--- config.mk ---
export PLATFORM = ihp-sg13g2
export DESIGN_NAME = uart_tx_fifo
export DESIGN_NICKNAME = d
export VERILOG_FILES = /design/src/rtl/uart_tx_fifo.sv
export SDC_FILE = /design/constraint.sdc
export NUM_CORES = 1
export LEC_CHECK = 0
export BUFFER_PORTS_ARGS = -buffer_cell sg13g2_buf_4
export CORE_MARGIN = 20
export CORE_UTILIZATION = 30
export CTS_BUF_LIST = sg13g2_buf_2 sg13g2_buf_4 sg13g2_buf_8
export CTS_CLUSTER_DIAMETER = 100
export CTS_CLUSTER_SIZE = 7
export DETAILED_ROUTE_END_ITERATION = 8
export MAX_ROUTING_LAYER = Metal4
export PLACE_DENSITY = 0.51
export SLEW_MARGIN = 20
export SYNTH_ARGS = -nofsm -noshare
export SYNTH_HDL_FRONTEND = slang
export SYNTH_SLANG_ARGS = --single-unit
--- constraint.sdc ---
create_clock -name clk -period 1.03 [get_ports clk]
set_input_delay 0.1545 -clock clk [delete_from_list [all_inputs] [get_ports clk]]
set_output_delay 0.1545 -clock clk [all_outputs]
set_load 0.05 [all_outputs]
--- src/rtl/uart_tx_fifo.sv ---
// Buffered 8N1 UART transmitter: a small byte FIFO fed over valid/ready,
// drained by a start/data/stop shifter that drives a registered serial line.
module uart_tx_fifo #(
    parameter int CLK_FREQ   = 50_000_000,
    parameter int BAUD_RATE  = 115200,
    parameter int FIFO_DEPTH = 4
) (
    input  logic                         clk,
    input  logic                         rst,
    input  logic [7:0]                   data_i,
    input  logic                         valid_i,
    output logic                         ready_o,
    output logic                         tx_o,
    output logic                         busy_o,
    output logic [$clog2(FIFO_DEPTH):0]  count_o
);

    localparam int CLKS_PER_BIT = CLK_FREQ / BAUD_RATE;
    localparam int CNT_W        = (CLKS_PER_BIT > 1) ? $clog2(CLKS_PER_BIT) : 1;
    localparam int PTR_W        = $clog2(FIFO_DEPTH);

    localparam logic [CNT_W-1:0] BAUD_LAST = CNT_W'(CLKS_PER_BIT - 1);
    localparam logic [PTR_W:0]   DEPTH_C   = (PTR_W + 1)'(FIFO_DEPTH);

    typedef enum logic [1:0] {IDLE, START, DATA, STOP} state_t;

    state_t             state, state_n;
    logic [CNT_W-1:0]   cnt, cnt_n;
    logic [2:0]         idx, idx_n;
    logic [7:0]         shift, shift_n;
    logic               tx_q, tx_n;
    logic               pop;
    logic               push;
    logic               baud_last;

    logic [7:0]         mem [FIFO_DEPTH];
    logic [PTR_W-1:0]   head, tail;
    logic [PTR_W:0]     count;

    // Accept decisions use only the registered count, never a same-cycle pop.
    assign ready_o   = (count < DEPTH_C);
    assign push      = valid_i && ready_o;
    assign baud_last = (cnt == BAUD_LAST);

    assign tx_o    = tx_q;
    assign count_o = count;
    assign busy_o  = (state != IDLE) || (count != '0);

    // FIFO storage; contents need no reset because the pointers define validity.
    always_ff @(posedge clk) begin
        if (push) begin
            mem[tail] <= data_i;
        end
    end

    // FIFO pointers and occupancy; pointers wrap naturally at a power-of-two depth.
    always_ff @(posedge clk) begin
        if (rst) begin
            head  <= '0;
            tail  <= '0;
            count <= '0;
        end else begin
            if (push) begin
                tail <= tail + PTR_W'(1);
            end
            if (pop) begin
                head <= head + PTR_W'(1);
            end
            case ({push, pop})
                2'b10:   count <= count + (PTR_W + 1)'(1);
                2'b01:   count <= count - (PTR_W + 1)'(1);
                default: count <= count;
            endcase
        end
    end

    // Transmitter state register; the line level is registered so it never glitches.
    always_ff @(posedge clk) begin
        if (rst) begin
            state <= IDLE;
            cnt   <= '0;
            idx   <= '0;
            tx_q  <= 1'b1;
        end else begin
            state <= state_n;
            cnt   <= cnt_n;
            idx   <= idx_n;
            tx_q  <= tx_n;
        end
    end

    // Shift register holds the byte being sent; loaded only on a pop.
    always_ff @(posedge clk) begin
        shift <= shift_n;
    end

    // Next-state logic: bit timing, bit index, FIFO pop and next line level.
    always_comb begin
        state_n = state;
        cnt_n   = cnt;
        idx_n   = idx;
        shift_n = shift;
        tx_n    = tx_q;
        pop     = 1'b0;
        case (state)
            IDLE: begin
                tx_n = 1'b1;
                if (count != '0) begin
                    pop     = 1'b1;
                    state_n = START;
                    cnt_n   = '0;
                    shift_n = mem[head];
                    tx_n    = 1'b0;
                end
            end
            START: begin
                if (baud_last) begin
                    state_n = DATA;
                    cnt_n   = '0;
                    idx_n   = 3'd0;
                    tx_n    = shift[0];
                end else begin
                    cnt_n = cnt + CNT_W'(1);
                end
            end
            DATA: begin
                if (baud_last) begin
                    cnt_n = '0;
                    if (idx == 3'd7) begin
                        state_n = STOP;
                        tx_n    = 1'b1;
                    end else begin
                        idx_n = idx + 3'd1;
                        tx_n  = shift[idx + 3'd1];
                    end
                end else begin
                    cnt_n = cnt + CNT_W'(1);
                end
            end
            STOP: begin
                if (baud_last) begin
                    cnt_n = '0;
                    if (count != '0) begin
                        pop     = 1'b1;
                        state_n = START;
                        shift_n = mem[head];
                        tx_n    = 1'b0;
                    end else begin
                        state_n = IDLE;
                        tx_n    = 1'b1;
                    end
                end else begin
                    cnt_n = cnt + CNT_W'(1);
                end
            end
            default: begin
                state_n = IDLE;
                tx_n    = 1'b1;
            end
        endcase
    end

endmodule

# Word level (Yosys, flattened, before mapping)

Memory sizes are Yosys's and may differ from the RTL's. A register that Yosys moved wholly into a read port is not among the register bits.
Index checks and enable logic that the tools add are counted.

Flip-flop bits (word level): 30
RAM bits: 32
Memories: 1

Memory list:

| name | words | bits a word | rd ports | clocked after memory_dff | wr ports | line | RTL |
|---|---|---|---|---|---|---|---|
| mem  | 4     | 8           | 1        | 1                        | 1        | 36   | `logic [7:0] mem [FIFO_DEPTH];` |

Add/subtract/negate cells: 6
Magnitude comparators: 2
Eq/ne operators: 13
Mux-type cells: 33
Reduce and logical (&&, ||, !) cells: 13

Operator list:

| operator            | count |
|---|---|
| $mux 9              | 2 |
| $pmux 9 s2          | 1 |
| $mux 8              | 2 |
| $pmux 8 s2          | 1 |
| $mux 2              | 7 |
| $ne 2x2->1 const B  | 6 |
| $pmux 3 s2          | 2 |
| $mux 1              | 11 |
| $add 9x1->9 const B | 1 |
| $eq 9x9->1 const B  | 1 |
| $mux 3              | 3 |
| $pmux 2 s4          | 1 |
| $reduce_bool 2->1   | 4 |
| $add 3x1->3 const B | 2 |
| $eq 2x2->1 const B  | 3 |
| $reduce_and 5->1    | 1 |
| $add 2x1->2 const B | 2 |
| $eq 2x1->1 const B  | 2 |
| $lt 3x4->1 const B  | 1 |
| $pmux 1 s4          | 1 |
| $reduce_and 4->1    | 1 |
| $bmux 1 s3          | 1 |
| $eq 3x3->1 const B  | 1 |
| $lt 3x3->1 const B  | 1 |
| other kinds (9)     | 9 |

# Depth between registers and ports, before layout

Gate-level depths: netlist of run 1.

Depth in word-level cells: 6
Depth in mapped cells: 7
Mapped depth without buffers: 5

# Least setup slack after synthesis of run 1

No wires, ideal clock.

Path kind: register to register
Start: register count[0], in the netlist count_o[0]
End: register cnt[1]
Data arrival time: 1,246 ps
Required time: 909 ps
Slack: -337 ps
Stages on the path, launching flop included: 6
Cell sequence: dfrbpq_1 -> nor3_1 -> nand2_1 -> nand2_1 -> xor2_1 -> nor2_1

Longest elaborated chain between the ends: 2

RTL lines:

| element                | line | RTL |
|---|---|---|
| start, declared        | 38   | `logic [PTR_W:0] count;` |
| start signal, assigned | 70   | `2'b10: count <= count + (PTR_W + 1)'(1);` |
| start signal, assigned | 71   | `2'b01: count <= count - (PTR_W + 1)'(1);` |
| start signal, assigned | 72   | `default: count <= count;` |
| $reduce_bool 3->1      | 108  | `if (count != '0) begin` |
| $ne 2x2->1 (no line)   | -    |  |
| end signal, assigned   | 86   | `cnt <= cnt_n;` |
| end, declared          | 28   | `logic [CNT_W-1:0] cnt, cnt_n;` |

Every way passes these cells.
A chain may end at the register's enable or synchronous reset.

# Final worst setup path of run 1

Start: register cnt[6]
End: register shift[0]

Longest elaborated chain between the ends: 3

RTL lines:

| element                    | line | RTL |
|---|---|---|
| $eq 9x9->1                 | 43   | `assign baud_last = (cnt == BAUD_LAST);` |
| $ne 2x2->1 (no line)       | -    |  |
| $reduce_and 2->1 (no line) | -    |  |
| end signal, assigned       | 94   | `shift <= shift_n;` |
| end, declared              | 30   | `logic [7:0] shift, shift_n;` |

Every way passes these cells.

==> flow_summary.toml, run 1 <==
[sta]
tns_ps = -1510
worst-slew-pin-transition_ps = 266
fin_crit_ps = 1110
hold_slack_ps = 9.11
fin_crit_sh_pct = 108
max_slew_margin_pct = 89.4
clock.fmax_ghz = 0.900
fin_ws_ps = -81.3
fanout_violations = 1
final_hold_viol_count = 0
finalSetupViolCount = 25
rsz0062_at_grt = "true"
drv_slew = 0
skew_ps = 8.06

[yosys]
synth_area_um2 = 5590
ys_warn_count = 1
synth_top_area_cell = "dfrbpq_1"
synth_area_leaders = "dfrbpq_1 56%, mux2_1 11%, mux4_1 6.8%, nor2_1 3.0%, mux2_2 2.9%"
synth_flop_cell = "dfrbpq_1"
avgSynthCellArea_um2 = 22.1
ys_types = 33
seq_area_frac_synth_pct = 56.1
netlist.area_leader.share_pct = 56.1
netlist_instances = 253
synth-seq-cells = 64

[setup_path]
crit_type = "reg -> reg"
r2r_end = "shift[0]"
critPathArrivalTime_ps = 1320
r2r_slack_ps = -80
cp_max_fo = 6
end_kind = "register"
r2r_cells = 5
cp_data_required_time_ps = 1240
cp_cell_sequence = "nor4_2 -> nand4_1 -> a21oi_2 -> buf_2 -> mux2_2"
crit_slowest_cell = "dfrbpq_2"
critPathLaunchType = "register"
r2r_start = "cnt[6]"
critical-path-max-stage-delay_ps = 180

[clock_network]
clock-sinks = 64
cts_root_buf = "buf_4"
cts.htree.levels = 4
cts_tree = "done"
clk_pin_slew_ps = 30
cts_buffer_depth = 2
cts_inserted_buffers = 17
clock_latency_ps = 330

[pwr]
seqPwrFrac_pct = 52.1
pwr-share-clk_pct = 24.4
vdd_drop_max_uv = 10100
combPwrFrac_pct = 23.5
internal_power_mw = 7.03
leakagePower_nw = 700
switchingPower_mw = 1.85
swShare_pct = 20.8
pwr_density_cell_nw_per_um2 = 1180
p_total_mw = 8.88

[global_route]
grt_pass1_vias = 2245
antenna_found_initial = 0
track_usage_pct = 5.70
grt_max_degree = 17
grt_overflow = 0
grt_pass1_wl_um = 14100

[detailed_routing]
vias = 2116
wl_metal4_um = 70
top_layer_used = "Metal4"
drt_iter0_markers = 32
routed_wl_um = 8810
routed-wl-metal3_um = 3860
drc = 0
antenna_left = 0
wirelength_metal2_um = 4880
dr.pass1.iters = 6
wl_per_cell_um = 21.1
vias_per_cell = 5.07

[place]
dp_slack_ps = -95.8
io_buffers = 16
routabilityCongestion = 0.580
dpl_cell_area_um2 = 6680
dpl.cell_count = 369
dpl.hpwl_um = 6290

[final_layout]
syn_to_final_growth_pct = 34.6
post_layout_nonfiller_instances = 417
final_common_cell = "tiehi"
drive_above_1_share_pct = 25.9
layout_common_cells = "64 x tiehi, 58 x dfrbpq_1, 36 x buf_1"
fin_util_pct = 41.8
n_antenna_cell = 0
stdcell_area_um2 = 7520
finish.net_count = 416

[job]
cap_violations = 0

[floorplanning]
start_util_pct = 31.1
pin_count = 17
coreArea_um2 = 18000
taps = 0
die-area_um2 = 31100
die_w_um = 176
die_y_um = 176
rows = 35

[hold_path]
whs_path_depth = 2
hold_start = "rst"
hold_class = "in -> reg"
whs_endpoint = "cnt[2]"

[status]
violations = "max-fanout violations, negative setup slack"
outcome = "finished with violations"
-- kinds of logic after synthesis --
kind of cell / share of synthesized area, %
flip-flops: 56.1
AO/OA/AOI/OAI: 5.03
AND/OR/NAND/NOR: 12.7
multiplexers: 20.4
XOR/XNOR: 3.12
other: 0.130
buffers and inverters: 2.50
-- Yosys cell counts, drive strengths merged, types with 4 or more instances --
cell / count
and3: 6
mux2: 41
xor2: 6
nand4: 4
xnor2: 6
o21ai: 11
buf: 12
mux4: 10
nand2b: 5
nor2: 25
dfrbpq: 64
a21oi: 13
inv: 6
nand3: 6
nand2: 12
nor2b: 4
nor3: 4
and2: 5
-- sequential cells by signal, summed over array words and instances, names as in the netlist, named ones only --
register / count
mem: 32
cnt: 9
shift: 8
count_o: 3
idx: 3
head: 2
state: 2
tail: 2
tx_o: 1
-- power by group through the flow --
stage | registers [mW] | logic [mW] | clock network (mW)
after floorplan | 4.65 | 1.33 | 0
after global placement | 4.66 | 1.88 | 0
after detailed placement | 4.67 | 1.90 | 0
after CTS | 4.64 | 2.04 | 2.23
after global routing | 4.69 | 2.27 | 2.32
final | 4.62 | 2.09 | 2.17
-- per-layer routing --
layer	vias up	GRT usage [%]
Metal3	16	6.81
Metal4	0	0
Metal5	-	-
Metal1	1214	-
Metal2	886	9.97
-- final cells by class --
cell class,instances,area [um2]
multi-input combinational,170,2390
sequential,64,3150
timing repair buffer,82,971
tie,64,464
inverter,6,32.7
clock buffer,31,519
fill,1090,10500
-- worst max path at each step --
stage,startpoint,end,slack [ps],cells after the start
floorplan,cnt[6],shift[0],-50,5
global placement,cnt[6],shift[4],-60,5
detailed placement,cnt[6],shift[4],-100,5
CTS,cnt[6],shift[6],-100,5
global route,cnt[6],head[0],-180,6
finish,cnt[6],shift[0],-80,5
-- critical path: cells and delay by family (launching register included) --
family / cells / cell delay (ps)
simple gates: 2 / 340
compound gates: 1 / 170
flops: 1 / 180
buf+inv: 1 / 130
mux: 1 / 170
-- what timing repair did --
action / in CTS / in global routing
setup buffers: 7 / 5
gates resized for setup: 11 / 23
hold buffers: 0 / 7
pin swaps: 6 / 15
hold endpoints to repair: 0 / 15
endpoints found under the setup margin: 25 / 50
No activity file was read; power rests on OpenSTA's default activity.
==> run 2, diff against run 1 <==
- PLACE_DENSITY: 0.51 -> 0.49
- clock period: 1.03 -> 1.4 ns (I/O delays scaled with it)
==> run 2 against run 1 <==
The run ends with max-fanout violations unresolved. Clock power down 38%. Largest power group unchanged. Worst setup slack better by 190 ps. Sequential share of layout area up 4.4 points. Hold slack better by 29 ps. Critical path depth unchanged.
==> flow_summary.toml, run 2 (synthesized netlist as in run 1, its figures left out) <==
[status]
outcome = "finished with violations"
violations = "max-fanout violations"

[sta]
fin_crit_ps = 1300
clock.fmax_ghz = 0.772
fanout_violations = 1
hold_slack_ps = 37.9
max_slew_margin_pct = 89.5
final_hold_viol_count = 0
tns_ps = 0
rsz0062_at_grt = "false"
finalSetupViolCount = 0
drv_slew = 0
fin_ws_ps = 104
fin_crit_sh_pct = 92.5
worst-slew-pin-transition_ps = 263
skew_ps = 4.42

[place]
routabilityCongestion = 0.575
dp_slack_ps = 112
dpl.hpwl_um = 5930
io_buffers = 16
dpl_cell_area_um2 = 6350

[detailed_routing]
dr.pass1.iters = 4
antenna_left = 0
routed_wl_um = 8210
vias = 1946
vias_per_cell = 5.39
wl_per_cell_um = 22.7
drt_iter0_markers = 88
drc = 0

[setup_path]
critPathLaunchType = "register"
endpoint = "shift[3]"
crit_type = "reg -> reg"
critical-path-max-stage-delay_ps = 220
cp-startpoint = "cnt[0]"
r2r_cells = 5
cp_max_fo = 8
end_kind = "register"
crit_slowest_cell = "dfrbpq_1"
critPathArrivalTime_ps = 1500
r2r_end = "shift[3]"
r2r_slack_ps = 100
cp_cell_sequence = "and3_1 -> nand4_1 -> a21oi_2 -> buf_4 -> mux2_2"
r2r_start = "cnt[0]"
cp_top_family = "simple AND/OR/NAND/NOR gates"
cp.depth = 5
cp_data_required_time_ps = 1610
crit_buf_inv = 1

[final_layout]
largest_reg_flops = 32
top_regs = "mem x32, cnt x9, shift x8"
syn_to_final_growth_pct = 21.3
drive_above_1_share_pct = 14.7
n_antenna_cell = 0
finish.net_count = 374
fin_util_pct = 37.7
stdcell_area_um2 = 6780
largest-register = "mem"
layout_common_cells = "64 x dfrbpq_1, 64 x tiehi, 33 x mux2_1"

[floorplanning]
die_w_um = 176
coreArea_um2 = 18000
rows = 35
start_util_pct = 31.1
die_y_um = 176
die-area_um2 = 31100
pin_count = 17
taps = 0

[pwr]
leakagePower_nw = 737
vdd_drop_max_uv = 6610
pwr_density_cell_nw_per_um2 = 891

[hold_path]
hold_class = "in -> reg"

[clock_network]
cts_root_buf = "buf_4"
cts_tree = "done"
clock-sinks = 64
cts.htree.levels = 4
clock_latency_ps = 330
postCtsHoldBufs = 0
cts_inserted_buffers = 17
cts_buffer_depth = 2
clk_pin_slew_ps = 30

[global_route]
grt_max_degree = 17
grt_overflow = 0
track_usage_pct = 5.39
antenna_found_initial = 0
grt_pass1_vias = 2090
grt_pass1_wl_um = 13100

[job]
cap_violations = 0
-- run 2: through the flow --
step	std cells	power, mW
after detailed placement	340	4.70
after global placement	340	4.70
after global routing	361	6.32
final	361	6.04
after CTS	358	6.10
after floorplan	316	4.38
-- run 2: power breakdown --
| group | internal (mW) | switching, mW |
|---|---|---|
| clock | 0.858 | 0.493 |
| sequential | 3.20 | 0.214 |
| combinational | 0.750 | 0.523 |
-- run 2: metal layers --
metal	vias to the layer above	part of all wire [%]	track usage, %	routed length [um]
Metal5	-	0	-	0
Metal4	0	0.35	0	29
Metal3	4	44	6.26	3630
Metal2	823	55	9.65	4550
Metal1	1119	-	-	-
-- run 2: how the worst min path moves through the flow --
stage | cells after the start | startpoint | to
after floorplan | 1 | mem[1][0] | mem[1][0]
after detailed placement | 1 | mem[0][7] | mem[0][7]
final | 2 | rst | idx[0]
after CTS | 2 | rst | idx[0]
after global routing | 2 | rst | idx[0]
after global placement | 1 | mem[2][3] | mem[2][3]
-- run 2: repair_timing --
item	4_1_cts	5_1_grt
gates resized for setup	1	0
setup endpoints to repair	1	1
pin swaps	1	1
setup buffers	1	3
-- run 2: area by class of cell --
cell class,count,area (um2)
inverter,6,32.7
clock buffer,17,392
timing repair buffer,40,443
fill,1103,11200
tie,64,464
multi-input combinational,170,2310
sequential,64,3140
-- run 2: worst reg2reg max path: cells and delay by family, from the launching register on --
| kind | cells | stage delay (ps) |
|---|---|---|
| AOI/OAI and AO/OA | 1 | 200 |
| DFF | 1 | 220 |
| buffers and inverters | 1 | 180 |
| and+or+nand+nor | 2 | 390 |
| muxes | 1 | 180 |
==> run 3, diff against run 2 <==
- GPL_TIMING_DRIVEN: not set -> 0
==> run 3 against run 2 <==
The flow still finishes with violations (max-fanout violations). Die area is the same. Power is 0.66% higher. Design area shrank 0.43%. Non-clock buffer count is 4 lower. Global-route usage is 0.11 points higher. First-iteration DRC count is 47% lower. Critical path type unchanged.
==> flow_summary.toml, run 3 (synthesized netlist as in run 1, its figures left out) <==
[status]
outcome = "finished with violations"
violations = "max-fanout violations"

[global_route]
antenna_found_initial = 0
grt_max_degree = 17
grt_pass1_wl_um = 13400
track_usage_pct = 5.50
grt_overflow = 0
grt_pass1_vias = 2086

[floorplanning]
taps = 0
die-area_um2 = 31100
die_y_um = 176
pin_count = 17
coreArea_um2 = 18000
die_w_um = 176
start_util_pct = 31.1
rows = 35

[clock_network]
clock-sinks = 64
cts_buffer_depth = 2
cts.htree.levels = 4
clock_latency_ps = 320
cts_tree = "done"
postCtsHoldBufs = 0
clk_pin_slew_ps = 30
cts_inserted_buffers = 17
cts_root_buf = "buf_4"

[sta]
fin_ws_ps = 121
skew_ps = 2.51
tns_ps = 0
fanout_violations = 1
max_slew_margin_pct = 82.4
finalSetupViolCount = 0
drv_slew = 0
final_hold_viol_count = 0
fin_crit_sh_pct = 91.4
rsz0062_at_grt = "false"
clock.fmax_ghz = 0.782
fin_crit_ps = 1280
worst-slew-pin-transition_ps = 441

[setup_path]
critical-path-max-stage-delay_ps = 210
cp_data_required_time_ps = 1590
critPathLaunchType = "register"
cp_top_family = "simple AND/OR/NAND/NOR gates"
critPathArrivalTime_ps = 1470
cp_cell_sequence = "nor4_2 -> nand4_1 -> a21oi_2 -> buf_8 -> buf_4 -> nand3_1 -> a21oi_1"
crit_buf_inv = 2
crit_type = "reg -> reg"
end_kind = "register"
crit_slowest_cell = "dfrbpq_1"
cp_max_fo = 8

[pwr]
switchingPower_mw = 1.26
vdd_drop_max_uv = 12000
pwr-share-clk_pct = 22.5
seqPwrFrac_pct = 56.2
p_total_mw = 6.08
combPwrFrac_pct = 21.3
pwr_density_cell_nw_per_um2 = 901
internal_power_mw = 4.82
swShare_pct = 20.8
leakagePower_nw = 736

[final_layout]
top_regs = "mem x32, cnt x9, shift x8"
n_antenna_cell = 0
n_fill_cell = 1115
stdcell_area_um2 = 6750
final_common_cell = "tiehi"
layout_common_cells = "64 x tiehi, 62 x dfrbpq_1, 33 x mux2_1"
largest_reg_flops = 32
largest-register = "mem"
post_layout_nonfiller_instances = 357
drive_above_1_share_pct = 16.0
finish.net_count = 370
syn_to_final_growth_pct = 20.8

[place]
dpl.cell_count = 336
dpl.hpwl_um = 5850
io_buffers = 15
dp_slack_ps = -191
dpl_cell_area_um2 = 6300
routabilityCongestion = 0.572

[job]
cap_violations = 0

[detailed_routing]
routed_wl_um = 8340
dr.pass1.iters = 4
vias_per_cell = 5.51
vias = 1967
drc = 0
antenna_left = 0
drt_iter0_markers = 47
wl_per_cell_um = 23.4

[hold_path]
hold_class = "in -> reg"
## run 3: cell count changes in the layout (fill, tap and decap cells not counted), moves of 2 or more
cell | previous run | this run
buf_1 | 18 | 16
buf_4 | 19 | 17
dfrbpq_1 | 64 | 62
dfrbpq_2 | 0 | 2
## run 3: stage by stage
stage	hold slack (ps)	util [%]
3_3_place_gp	308	34.8
6_report	33.8	37.6
4_1_cts	22.0	37.5
5_1_grt	7.65	37.6
2_1_floorplan	299	-
3_5_place_dp	310	35.0
## run 3: final timing paths
kind / startpoint / end / slack, ps / cells past startpoint
max: cnt[3] / register / 120 / 7
min: rst / idx[1] / 30 / 2
max reg2reg: cnt[3] / register / 120 / 7
min reg2reg: mem[3][1] / mem[3][1] / 320 / 1
## run 3: area by class of cell
cell class | count | area [um2] | share of cell area, %
tie | 64 | 464 | 6.88
clock buffer | 17 | 392 | 5.81
sequential | 64 | 3140 | 46.5
timing repair buffer | 25 | 299 | 4.44
inverter | 6 | 32.7 | 0.484
buffer | 11 | 99.8 | 1.48
multi-input combinational | 170 | 2320 | 34.4
## run 3: repair_timing
action / 4_1_cts / 5_1_grt
gates cloned: 0 / 0
resized for setup: 3 / 7
setup buffers: 4 / 1
pin swaps: 4 / 4
endpoints found under the setup margin: 10 / 12
## run 3: power by group through the flow
stage	sequential (mW)	clock, mW	combinational, mW
after global routing	3.47	1.49	1.41
after global placement	3.44	0	1.25
after floorplan	3.42	0	0.968
after detailed placement	3.44	0	1.27
final	3.42	1.37	1.29
after CTS	3.42	1.42	1.30
## run 3: worst reg2reg max path, stage delays in order (launching register included)
cell and delay (ps):
dfrbpq_1 210, nor4_2 170, nand4_1 210, a21oi_2 140, buf_8 100, buf_4 120, nand3_1 90, a21oi_1 90
## run 3: layer usage
layer	vias up	routed length [um]	global-route usage, %
Metal1	1108	-	-
Metal2	846	4610	9.94
Metal3	13	3690	6.31
Metal4	0	43	0
Metal5	-	0	-
